[config.mk]
export PLATFORM = asap7
export DESIGN_NAME = dut_initiator
export DESIGN_NICKNAME = d
export VERILOG_FILES = /design/src/rtl/dut_initiator.sv
export SDC_FILE = /design/constraint.sdc
export NUM_CORES = 1
export LEC_CHECK = 0
export BUFFER_PORTS_ARGS = -buffer_cell BUFx2_ASAP7_75t_R
export CELL_PAD_IN_SITES_DETAIL_PLACEMENT = 1
export CELL_PAD_IN_SITES_GLOBAL_PLACEMENT = 1
export CORE_ASPECT_RATIO = 0.7
export CORE_MARGIN = 2
export CORE_UTILIZATION = 40
export CORNER = TC
export CTS_CLUSTER_DIAMETER = 15
export CTS_CLUSTER_SIZE = 16
export DETAILED_ROUTE_END_ITERATION = 8
export PLACE_DENSITY_LB_ADDON = 0.1
export SYNTH_ARGS = -nofsm -noshare
export SYNTH_HDL_FRONTEND = slang
export SYNTH_SLANG_ARGS = --single-unit
[constraint.sdc]
# times in ps, capacitances in fF
create_clock -name CLK -period 280 [get_ports CLK]
set_input_delay 56 -clock CLK [delete_from_list [all_inputs] [get_ports CLK]]
set_output_delay 56 -clock CLK [all_outputs]
set_load 10 [all_outputs]
[src/rtl/dut_initiator.sv]
// Initiator for the dut write/read en/rdy interface: one command in, one transaction out, one response back.
// Optional DUT_INITIATOR_STATS_EN adds saturating wr/rd/timeout event counters.
module dut_initiator #(
  parameter int ADDR_W         = 3,
  parameter int DATA_W         = 1,
  parameter int TIMEOUT_CYCLES = 16
) (
  input  logic              CLK,
  input  logic              RST,
  input  logic              cmd_valid,
  output logic              cmd_ready,
  input  logic              cmd_is_read,
  input  logic [ADDR_W-1:0] cmd_address,
  input  logic [DATA_W-1:0] cmd_data,
  output logic [ADDR_W-1:0] write_address,
  output logic [DATA_W-1:0] write_data,
  output logic              write_en,
  input  logic              write_rdy,
  output logic [ADDR_W-1:0] read_address,
  output logic              read_en,
  input  logic [DATA_W-1:0] read_data,
  input  logic              read_rdy,
  output logic              rsp_valid,
  input  logic              rsp_ready,
  output logic              rsp_is_read,
  output logic [DATA_W-1:0] rsp_data,
  output logic              rsp_error
`ifdef DUT_INITIATOR_STATS_EN
  ,
  output logic [15:0]       wr_count,
  output logic [15:0]       rd_count,
  output logic [15:0]       to_count
`endif
);

  localparam int CNT_W = ($clog2(TIMEOUT_CYCLES + 1) < 1) ? 1 : $clog2(TIMEOUT_CYCLES + 1);
  localparam logic [CNT_W-1:0] TO_LAST =
    CNT_W'((TIMEOUT_CYCLES == 0) ? 0 : TIMEOUT_CYCLES - 1);

  typedef enum logic [1:0] {IDLE, ISSUE, RESP} state_t;

  state_t            state;
  logic              lat_is_read;
  logic [ADDR_W-1:0] lat_address;
  logic [DATA_W-1:0] lat_data;
  logic [CNT_W-1:0]  wait_cnt;
  logic              in_issue;
  logic              fire;
  logic              timeout_hit;

  // Enables are combinational so a fire lands in the same cycle rdy is seen.
  assign in_issue    = (state == ISSUE) && !RST;
  assign write_en    = in_issue && !lat_is_read && write_rdy;
  assign read_en     = in_issue && lat_is_read && read_rdy;
  assign fire        = write_en || read_en;
  assign timeout_hit = in_issue && !fire && (TIMEOUT_CYCLES != 0) && (wait_cnt == TO_LAST);

  assign write_address = lat_address;
  assign write_data    = lat_data;
  assign read_address  = lat_address;

  always_ff @(posedge CLK) begin
    if (RST) begin
      state       <= IDLE;
      cmd_ready   <= 1'b1;
      lat_is_read <= 1'b0;
      lat_address <= '0;
      lat_data    <= '0;
      wait_cnt    <= '0;
      rsp_valid   <= 1'b0;
      rsp_is_read <= 1'b0;
      rsp_data    <= '0;
      rsp_error   <= 1'b0;
    end else begin
      case (state)
        IDLE: begin
          if (cmd_valid && cmd_ready) begin
            lat_is_read <= cmd_is_read;
            lat_address <= cmd_address;
            lat_data    <= cmd_data;
            wait_cnt    <= '0;
            cmd_ready   <= 1'b0;
            state       <= ISSUE;
          end
        end
        ISSUE: begin
          if (fire) begin
            rsp_valid   <= 1'b1;
            rsp_is_read <= lat_is_read;
            rsp_data    <= lat_is_read ? read_data : '0;
            rsp_error   <= 1'b0;
            state       <= RESP;
          end else if (timeout_hit) begin
            rsp_valid   <= 1'b1;
            rsp_is_read <= lat_is_read;
            rsp_data    <= '0;
            rsp_error   <= 1'b1;
            state       <= RESP;
          end else if (wait_cnt != '1) begin
            wait_cnt <= wait_cnt + CNT_W'(1);
          end
        end
        RESP: begin
          if (rsp_ready) begin
            rsp_valid <= 1'b0;
            cmd_ready <= 1'b1;
            state     <= IDLE;
          end
        end
        default: begin
          state     <= IDLE;
          cmd_ready <= 1'b1;
          rsp_valid <= 1'b0;
        end
      endcase
    end
  end

`ifdef DUT_INITIATOR_STATS_EN
  function automatic logic [15:0] sat_inc16(input logic [15:0] v);
    return (v == 16'hFFFF) ? v : v + 16'd1;
  endfunction

  always_ff @(posedge CLK) begin
    if (RST) begin
      wr_count <= '0;
      rd_count <= '0;
      to_count <= '0;
    end else begin
      if (write_en)    wr_count <= sat_inc16(wr_count);
      if (read_en)     rd_count <= sat_inc16(rd_count);
      if (timeout_hit) to_count <= sat_inc16(to_count);
    end
  end
`endif

endmodule

==> results of run 1 <==
==> metrics by stage <==
step                      cell area, sq um    util
after floorplan                      12.55       -
after global placement               14.96  0.5213
after detailed placement             14.96  0.5213
after CTS                            15.40  0.5366
after global routing                 15.54  0.5417
final                                15.54  0.5417
==> cell families after synthesis <==
| kind of cell | Yosys count | synth area share |
|---|---|---|
| simple gates | 25 | 0.1882 |
| compound gates | 30 | 0.2671 |
| flops | 17 | 0.3949 |
| buf+inv | 31 | 0.1498 |
==> Yosys cell counts, types with 2 or more instances <==
library cell,n,area share
INVx1,21,0.073
DFFHQNx1,17,0.39
AO21x1,10,0.070
OA211x2,9,0.084
AND3x1,6,0.042
BUFx2,6,0.035
AOI21x1,4,0.037
NOR2x1,4,0.028
AND2x2,3,0.021
BUFx6f,3,0.035
NAND2x1,3,0.021
AND4x1,2,0.016
OA21x2,2,0.016
OAI21x1,2,0.019
OR3x1,2,0.014
==> area by class of cell <==
cell class	count	area (sq um)	share of cell area
clock buffer	4	0.2916	0.01876
sequential	17	4.957	0.3189
timing repair buffer	33	2.595	0.1670
multi-input combinational	55	5.847	0.3762
tap	32	0.9331	0.06004
inverter	21	0.9185	0.05910
==> critical path, cell delays in order, from the launching register on <==
cell	delay, ps
DFFHQNx1	58
INVx1	19
AND3x4	31
AND3x2	34
BUFx6f	25
==> per-layer routing <==
| metal | share of wire | global-route usage | up-vias |
|---|---|---|---|
| M3 | 0.44 | 0.07051 | 60 |
| M6 | 0 | 0 | 0 |
| M4 | 0.095 | 0.02068 | 18 |
| M7 | 0 | 0 | - |
| M2 | 0.43 | 0.09066 | 518 |
| M1 | - | - | 394 |
| M5 | 0.034 | 0.01422 | 0 |
==> timing repair <==
item / CTS / global route
setup buffers: 1 / 0
resized for setup: 3 / 3
endpoints found under the setup margin: 2 / 2
cloned: 0 / 0
==> where the power goes <==
group	leakage [nW]	switching (mW)	internal [mW]	total [mW]
logic	10.2	0.0411	0.0218	0.0629
clock network	0.273	0.0230	0.0146	0.0376
registers	3.78	0.00225	0.0793	0.0816
total	14.3	0.0663	0.116	0.182
==> final timing paths <==
kind,slack [ps],start,to
worst max-delay path,10,state[0],read_en
worst min-delay path,28,read_data,rsp_data
worst max register to register,31,wait_cnt[2],wait_cnt[4]
worst min register to register,55,rsp_valid,rsp_valid
==> impl_metrics.env, run 1 <==
export IMPL_setup_ws_ps=9.954
export IMPL_insertion_delay_ps=45
export IMPL_wl_m4_microns=28
export IMPL_critPathMaxFanout=5
export IMPL_vias=990
export IMPL_synth_net_count=115
export IMPL_cp_data_arrival_time_ps=214
export IMPL_largest_reg_flops=5
export IMPL_htree_num_levels=1
export IMPL_top_register="wait_cnt"
export IMPL_postSynthCellCount=103
export IMPL_gp_congestion=0.4974
export IMPL_pre_cts_slack_ps=22.71
export IMPL_start_kind="register"
export IMPL_yosys_cell_types_count=24
export IMPL_yosys_warnings=1
export IMPL_clock_skew_ps=3.300
export IMPL_cts_buffers=3
export IMPL_cts_sinks=17
export IMPL_hold_viol_final=0
export IMPL_portBuffers=25
export IMPL_route_detailed_drc=0
export IMPL_setup_viol=0
export IMPL_cts_tree="done"
export IMPL_numPlacedInstances=157
export IMPL_leakage_nw=14.28
export IMPL_wirelength_microns=296
export IMPL_grt_max_degree=12
export IMPL_clockBufferDepth=2
export IMPL_path_clk_slew_ps=30
export IMPL_diodes=0
export IMPL_rows=16
export IMPL_setup_tns_ps=0
export IMPL_grt_use_total=0.03992
export IMPL_ys_seq_area_frac=0.3949
export IMPL_hpwl_microns=243.9
export IMPL_vdd_drop_max_mv=1.989
export IMPL_first_pass_iters=2
export IMPL_drive_above_1_share=0.4385
export IMPL_instances_no_fill=162
export IMPL_outcome="finished clean"
export IMPL_syn_area_sq_um=12.55
export IMPL_worstMarginPinSlew_ps=69.91
export IMPL_drt_iter0_markers=23
export IMPL_nNetsFinal=143
export IMPL_core_area_sq_um=28.69
export IMPL_rsz0062_at_grt="no"
export IMPL_end_kind="primary output"
export IMPL_final_common_cell="BUFx2"
export IMPL_power_mw=0.1821
export IMPL_synth_seq_cells=17
export IMPL_synth_async_reset_ratio=0
export IMPL_die_x_microns=10.70
export IMPL_synth_ff_type="DFFHQNx1"
export IMPL_synth_avg_cell_area_sq_um=0.1219
export IMPL_grt_pass1_wl_microns=464
export IMPL_wl_per_cell_microns=1.827
export IMPL_routed_wl_m3_microns=130
export IMPL_period_needed_ps=270.0
export IMPL_rr_worst_depth=5
export IMPL_layout_common_cells="BUFx2, INVx1, DFFHQNx1"
export IMPL_start_util=0.4375
export IMPL_hold_slack_ps=27.97
export IMPL_hold_buffers=0
export IMPL_period_share=0.9645
export IMPL_power_density_mw_per_mm2=11720
export IMPL_worstPathRequired_ps=224
export IMPL_die_area_sq_um=92.91
export IMPL_n_fill_cell=210
export IMPL_die_h_microns=8.687
export IMPL_fmax_ghz=3.703
export IMPL_hold_depth=3
export IMPL_area_growth_pct=23.81
export IMPL_ant_nets=0
export IMPL_relSlewSlack=0.7815
export IMPL_cap_violations=0
export IMPL_grt_overflow=0
export IMPL_hold_class="in2reg"
export IMPL_cts_root_buf="BUFx2"
export IMPL_wl_m2_microns=126
export IMPL_grt_pass1_vias=922
export IMPL_ios=26
export IMPL_via_per_inst=6.111
export IMPL_worstSetupPathType="reg2out"
export IMPL_slew_viol_final=0
Power figures use the tool's default switching activity.
==> run 2, diff against run 1 <==
--- a/config.mk
+++ b/config.mk
@@ -5,7 +5,7 @@
 export SDC_FILE = /design/constraint.sdc
 export NUM_CORES = 1
 export LEC_CHECK = 0
-export BUFFER_PORTS_ARGS = -buffer_cell BUFx2_ASAP7_75t_R
+export BUFFER_PORTS_ARGS = -buffer_cell BUFx3_ASAP7_75t_R
 export CELL_PAD_IN_SITES_DETAIL_PLACEMENT = 1
 export CELL_PAD_IN_SITES_GLOBAL_PLACEMENT = 1
 export CORE_ASPECT_RATIO = 0.7
==> run 2 against run 1 <==
  * Utilization rose by 0.25 points
  * Critical endpoint unchanged
  * Final cell count fell by 1.2%
  * Clock power barely moved
  * Flip-flop and latch count did not move
  * Power rose by 0.78%
  * Routed wire length fell by 6.8%
  * Die area did not move
  * Global-route usage fell by 0.17 points
  * Largest cell class unchanged
==> impl_metrics.env, run 2 (same netlist as run 1, synthesis figures left out) <==
export IMPL_outcome="finished clean"
export IMPL_final_common_cell="BUFx3"
export IMPL_start_util=0.4375
export IMPL_rsz0062_at_grt="no"
export IMPL_r2r_end="wait_cnt[4]"
export IMPL_die_h_microns=8.687
export IMPL_diodes=0
export IMPL_drt_iter0_markers=19
export IMPL_wl_per_cell_microns=1.725
export IMPL_vdd_drop_max_mv=1.951
export IMPL_route_detailed_drc=0
export IMPL_nNetsFinal=141
export IMPL_internal_power_mw=0.1178
export IMPL_clockBufferDepth=2
export IMPL_power_density_mw_per_mm2=11750
export IMPL_die_area_sq_um=92.91
export IMPL_drive_above_1_share=0.4297
export IMPL_die_x_microns=10.70
export IMPL_period_needed_ps=270.8
export IMPL_final_core_util=0.5442
export IMPL_relSlewSlack=0.7856
export IMPL_largest_reg_flops=5
export IMPL_n_fill_cell=213
export IMPL_setup_ws_ps=9.243
export IMPL_grt_overflow=0
export IMPL_hold_viol_final=0
export IMPL_top_register="wait_cnt"
export IMPL_worstPathRequired_ps=224
export IMPL_period_share=0.9670
export IMPL_p_seq_frac=0.445
export IMPL_start_kind="register"
export IMPL_cts_buffers=3
export IMPL_grt_pass1_wl_microns=454
export IMPL_cts_tree="done"
export IMPL_hpwl_microns=226.6
export IMPL_layout_common_cells="BUFx3, INVx1, DFFHQNx1"
export IMPL_via_per_inst=5.888
export IMPL_routed_wl_m3_microns=119
export IMPL_htree_num_levels=1
export IMPL_cp_data_arrival_time_ps=215
export IMPL_power_switching_mw=0.06569
export IMPL_wl_m4_microns=26
export IMPL_ios=26
export IMPL_cts_sinks=17
export IMPL_fmax_ghz=3.693
export IMPL_critPathLaunch="state[0]"
export IMPL_rows=16
export IMPL_hold_slack_ps=23.88
export IMPL_setup_viol=0
export IMPL_cts_setup_buffers=0
export IMPL_rr_worst_depth=5
export IMPL_core_area_sq_um=28.69
export IMPL_pwr_share_comb=0.351
export IMPL_switching_share=0.3580
export IMPL_hold_class="in2reg"
export IMPL_ant_nets=0
export IMPL_grt_use_total=0.03819
export IMPL_grt_max_degree=12
export IMPL_first_pass_iters=2
export IMPL_wl_m2_microns=121
export IMPL_rr_startpoint="wait_cnt[2]"
export IMPL_grt_pass1_vias=972
export IMPL_leakage_nw=14.94
export IMPL_portBuffers=25
export IMPL_slew_viol_final=0
export IMPL_power_mw=0.1835
export IMPL_cts_root_buf="BUFx2"
export IMPL_gp_congestion=0.5024
export IMPL_path_clk_slew_ps=29
export IMPL_area_growth_pct=24.39
export IMPL_insertion_delay_ps=46
export IMPL_clock_skew_ps=3.908
export IMPL_cp_endpoint="read_en"
export IMPL_worstMarginPinSlew_ps=68.61
export IMPL_r2r_slack_ps=24
export IMPL_critPathMaxFanout=5
export IMPL_worstSetupPathType="reg2out"
export IMPL_vias=942
export IMPL_setup_tns_ps=0
export IMPL_p_clk_frac=0.204
export IMPL_pre_cts_slack_ps=24.65
export IMPL_wirelength_microns=276
export IMPL_end_kind="primary output"
export IMPL_cap_violations=0
[run 2: worst min-delay path by stage]
stage,to,depth (start not counted),start
final,state[0],2,RST
after global routing,state[0],2,RST
after CTS,state[0],2,RST
after detailed placement,rsp_valid,1,rsp_valid
after global placement,rsp_valid,1,rsp_valid
after floorplan,rsp_valid,1,rsp_valid
[run 2: routing by layer]
layer / global-route usage / vias up / part of all wire
M5: 0.01022 / 0 / 0.029
M7: 0 / - / 0
M3: 0.06656 / 52 / 0.43
M1: - / 390 / -
M4: 0.02420 / 18 / 0.094
M6: 0 / 0 / 0
M2: 0.08681 / 482 / 0.44
[run 2: metrics by stage]
stage | area, sq um | cells
after floorplan | 12.55 | 103
final | 15.62 | 160
after detailed placement | 15.24 | 156
after CTS | 15.57 | 160
after global routing | 15.62 | 160
after global placement | 15.24 | 156
[run 2: layout make-up]
cell class / count / area, sq um / share of cell area
clock buffers: 4 / 0.2916 / 0.01867
inverters: 21 / 0.9185 / 0.05882
multi-input cells: 55 / 5.745 / 0.3679
flip-flops and latches: 17 / 4.957 / 0.3175
well taps: 32 / 0.9331 / 0.05976
repair buffers: 31 / 2.770 / 0.1774
[run 2: repair_timing]
item,4_1_cts,5_1_grt
endpoints found under the setup margin,1,1
resized for setup,2,2
hold buffers,0,0
[run 2: worst max-delay path, cell delays in order (launching register included)]
cell and delay [ps]:
DFFHQNx1 57, INVx1 16, AND3x2 35, AND3x2 35, BUFx6f 25
[run 2: power by group through the flow]
stage,Combinational (mW),Sequential (mW),Clock (mW)
5_1_grt,0.0669,0.0818,0.0404
2_1_floorplan,0.0527,0.0844,0
6_report,0.0644,0.0816,0.0375
3_5_place_dp,0.0644,0.0848,0
4_1_cts,0.0647,0.0816,0.0381
3_3_place_gp,0.0643,0.0847,0
==> run 3, diff against run 2 <==
--- a/config.mk
+++ b/config.mk
@@ -5,12 +5,13 @@
 export SDC_FILE = /design/constraint.sdc
 export NUM_CORES = 1
 export LEC_CHECK = 0
+export ABC_AREA = 1
 export BUFFER_PORTS_ARGS = -buffer_cell BUFx3_ASAP7_75t_R
 export CELL_PAD_IN_SITES_DETAIL_PLACEMENT = 1
 export CELL_PAD_IN_SITES_GLOBAL_PLACEMENT = 1
 export CORE_ASPECT_RATIO = 0.7
 export CORE_MARGIN = 2
-export CORE_UTILIZATION = 40
+export CORE_UTILIZATION = 41
 export CORNER = TC
 export CTS_CLUSTER_DIAMETER = 15
 export CTS_CLUSTER_SIZE = 16
==> run 3 against run 2 <==
  * Utilization shrank 1.6 points
  * Critical path depth grew 1
  * Combinational power grew 2%
  * Largest cell class unchanged
  * Final cell count grew 13%
  * Synthesized cell count grew 14%
  * Synthesized area grew 18%
  * Power grew 1.2%
  * Clock power is essentially flat
  * Critical path type unchanged
==> impl_metrics.env, run 3 <==
export IMPL_top_register="wait_cnt"
export IMPL_grt_overflow=0
export IMPL_synth_fa_ha_area_frac=0
export IMPL_rows=18
export IMPL_worstPathRequired_ps=224
export IMPL_hpwl_microns=228.4
export IMPL_grt_max_degree=14
export IMPL_layout_common_cells="BUFx3, INVx1, DFFHQNx1"
export IMPL_synth_avg_cell_area_sq_um=0.1264
export IMPL_htree_num_levels=1
export IMPL_cap_violations=0
export IMPL_path_clk_slew_ps=30
export IMPL_worstSetupPathType="reg2out"
export IMPL_cp_data_arrival_time_ps=210
export IMPL_cts_tree="done"
export IMPL_r2r_slack_ps=31
export IMPL_ant_nets=0
export IMPL_instances_no_fill=181
export IMPL_synth_compound_area_frac=0.2101
export IMPL_synth_async_reset_ratio=0
export IMPL_portBuffers=25
export IMPL_wirelength_microns=288
export IMPL_fmax_ghz=3.754
export IMPL_synth_xor_area_frac=0.01085
export IMPL_synth_net_count=129
export IMPL_nNetsFinal=158
export IMPL_hold_start="read_data"
export IMPL_via_per_inst=5.530
export IMPL_cts_buffers=3
export IMPL_whs_endpoint="rsp_data"
export IMPL_yosysTopAreaCell="DFFHQNx1"
export IMPL_die_h_microns=9.024
export IMPL_hold_viol_final=0
export IMPL_wl_per_cell_microns=1.591
export IMPL_core_area_sq_um=34.38
export IMPL_outcome="finished clean"
export IMPL_r2r_end="wait_cnt[0]"
export IMPL_grt_pass1_vias=1007
export IMPL_area_growth_pct=22.88
export IMPL_grt_use_total=0.03814
export IMPL_ys_seq_area_frac=0.3353
export IMPL_setup_tns_ps=0
export IMPL_relSlewSlack=0.7962
export IMPL_wl_m4_microns=24
export IMPL_cp_buffers_inverters=3
export IMPL_route_detailed_drc=0
export IMPL_clockBufferDepth=2
export IMPL_first_pass_iters=2
export IMPL_slew_viol_final=0
export IMPL_rr_worst_depth=9
export IMPL_critPathMaxFanout=3
export IMPL_grt_pass1_wl_microns=488
export IMPL_period_share=0.9513
export IMPL_synth_seq_cells=17
export IMPL_synth_top_area_frac=0.3353
export IMPL_cp_cell_sequence="INVx1, AND2x2, INVx1, NOR2x1, BUFx6f"
export IMPL_start_kind="register"
export IMPL_diodes=0
export IMPL_yosys_warnings=1
export IMPL_ios=26
export IMPL_cts_sinks=17
export IMPL_routed_wl_m3_microns=125
export IMPL_die_area_sq_um=100.9
export IMPL_hold_slack_ps=29.60
export IMPL_end_kind="primary output"
export IMPL_hold_class="in2reg"
export IMPL_vias=1001
export IMPL_synth_comb_area_leader="simple AND/OR/NAND/NOR gates"
export IMPL_insertion_delay_ps=45
export IMPL_drive_above_1_share=0.4207
export IMPL_critPathMostFrequentCell="INVx1"
export IMPL_largest_reg_flops=5
export IMPL_setup_viol=0
export IMPL_syn_area_sq_um=14.78
export IMPL_worstMarginPinSlew_ps=65.21
export IMPL_cp_top_family="flip-flops"
export IMPL_wl_m2_microns=129
export IMPL_gp_congestion=0.5220
export IMPL_hold_depth=3
export IMPL_die_x_microns=11.18
export IMPL_rr_startpoint="state[1]"
export IMPL_start_util=0.4300
export IMPL_synth_ff_type="DFFHQNx1"
export IMPL_vdd_drop_max_mv=1.787
export IMPL_drt_iter0_markers=31
export IMPL_period_needed_ps=266.4
export IMPL_yosys_top_cells_count="DFFHQNx1, INVx1, NAND2x1"
export IMPL_power_density_mw_per_mm2=10220
export IMPL_yosys_cell_types_count=23
export IMPL_postSynthCellCount=117
export IMPL_cts_root_buf="BUFx2"
export IMPL_clock_skew_ps=3.898
export IMPL_numPlacedInstances=173
export IMPL_yosys_top_cells_area="DFFHQNx1, NAND2x1, AOI21x1"
export IMPL_worst_path_max_delay_cell="DFFHQNx1"
export IMPL_final_common_cell="BUFx3"
export IMPL_leakage_nw=16.50
export IMPL_slowest_delay_ps=62
export IMPL_rsz0062_at_grt="no"
export IMPL_synth_simple_area_share=0.3294
==> run 3: cell families after synthesis <==
family                    Yosys count
DFF                                17
AOI/OAI and AO/OA                  28
xor gates and xnor gates            1
and+or+nand+nor                    45
buffers and inverters              26
==> run 3: metrics by stage <==
stage / cell area [sq um] / utilization / setup WS [ps] / total power [mW]
floorplan: 14.78 / - / 40.70 / 0.1385
global route: 18.17 / 0.5284 / 1.433 / 0.1921
global placement: 17.45 / 0.5076 / 28.25 / 0.1491
finish: 18.17 / 0.5284 / 13.65 / 0.1856
detailed placement: 17.45 / 0.5076 / 26.94 / 0.1497
CTS: 17.93 / 0.5216 / 1.213 / 0.1863
==> run 3: tightest hold or removal path, delay by kind of cell <==
family / cells / cell delay [ps]
compound gates: 1 / 9
buf+inv: 1 / 14
simple gates: 1 / 11
==> run 3: cell type report <==
type | count | area [sq um]
clock buffer | 4 | 0.2916
multi-input combinational | 74 | 8.136
tap | 36 | 1.050
fill | 261 | 16.21
inverter | 21 | 1.123
timing repair buffer | 29 | 2.595
sequential | 17 | 4.972
==> run 3: how the worst max path moves through the flow <==
stage          depth (start not counted)     endpoint  slack [ps]   startpoint
5_1_grt                                5      read_en           1  lat_is_read
3_5_place_dp                           7  rsp_is_read          27          RST
4_1_cts                                5      read_en           1  lat_is_read
3_3_place_gp                           7  rsp_is_read          28          RST
6_report                               5      read_en          14  lat_is_read
2_1_floorplan                          6  lat_is_read          41    cmd_ready
==> run 3: repair_timing <==
item | in CTS | in global routing
hold buffers | 0 | 0
endpoints found under the hold margin | 0 | 0
gates resized for setup | 1 | 2
setup endpoints to repair | 2 | 1
setup buffers | 2 | 2
==> run 3: layer usage <==
layer / GRT usage / share of wire / up-vias
M1: - / - / 420
M2: 0.08441 / 0.45 / 522
M3: 0.06980 / 0.43 / 45
M4: 0.02083 / 0.083 / 14
M5: 0.01147 / 0.031 / 0
M6: 0 / 0 / 0
M7: 0 / 0 / -
==> run 3: power breakdown <==
group	total [mW]	switching (mW)	leakage (nW)	internal [mW]
clock network	0.0377	0.0231	0.273	0.0146
logic	0.0660	0.0436	12.4	0.0224
registers	0.0819	0.00338	3.83	0.0785
total	0.186	0.0701	16.5	0.115
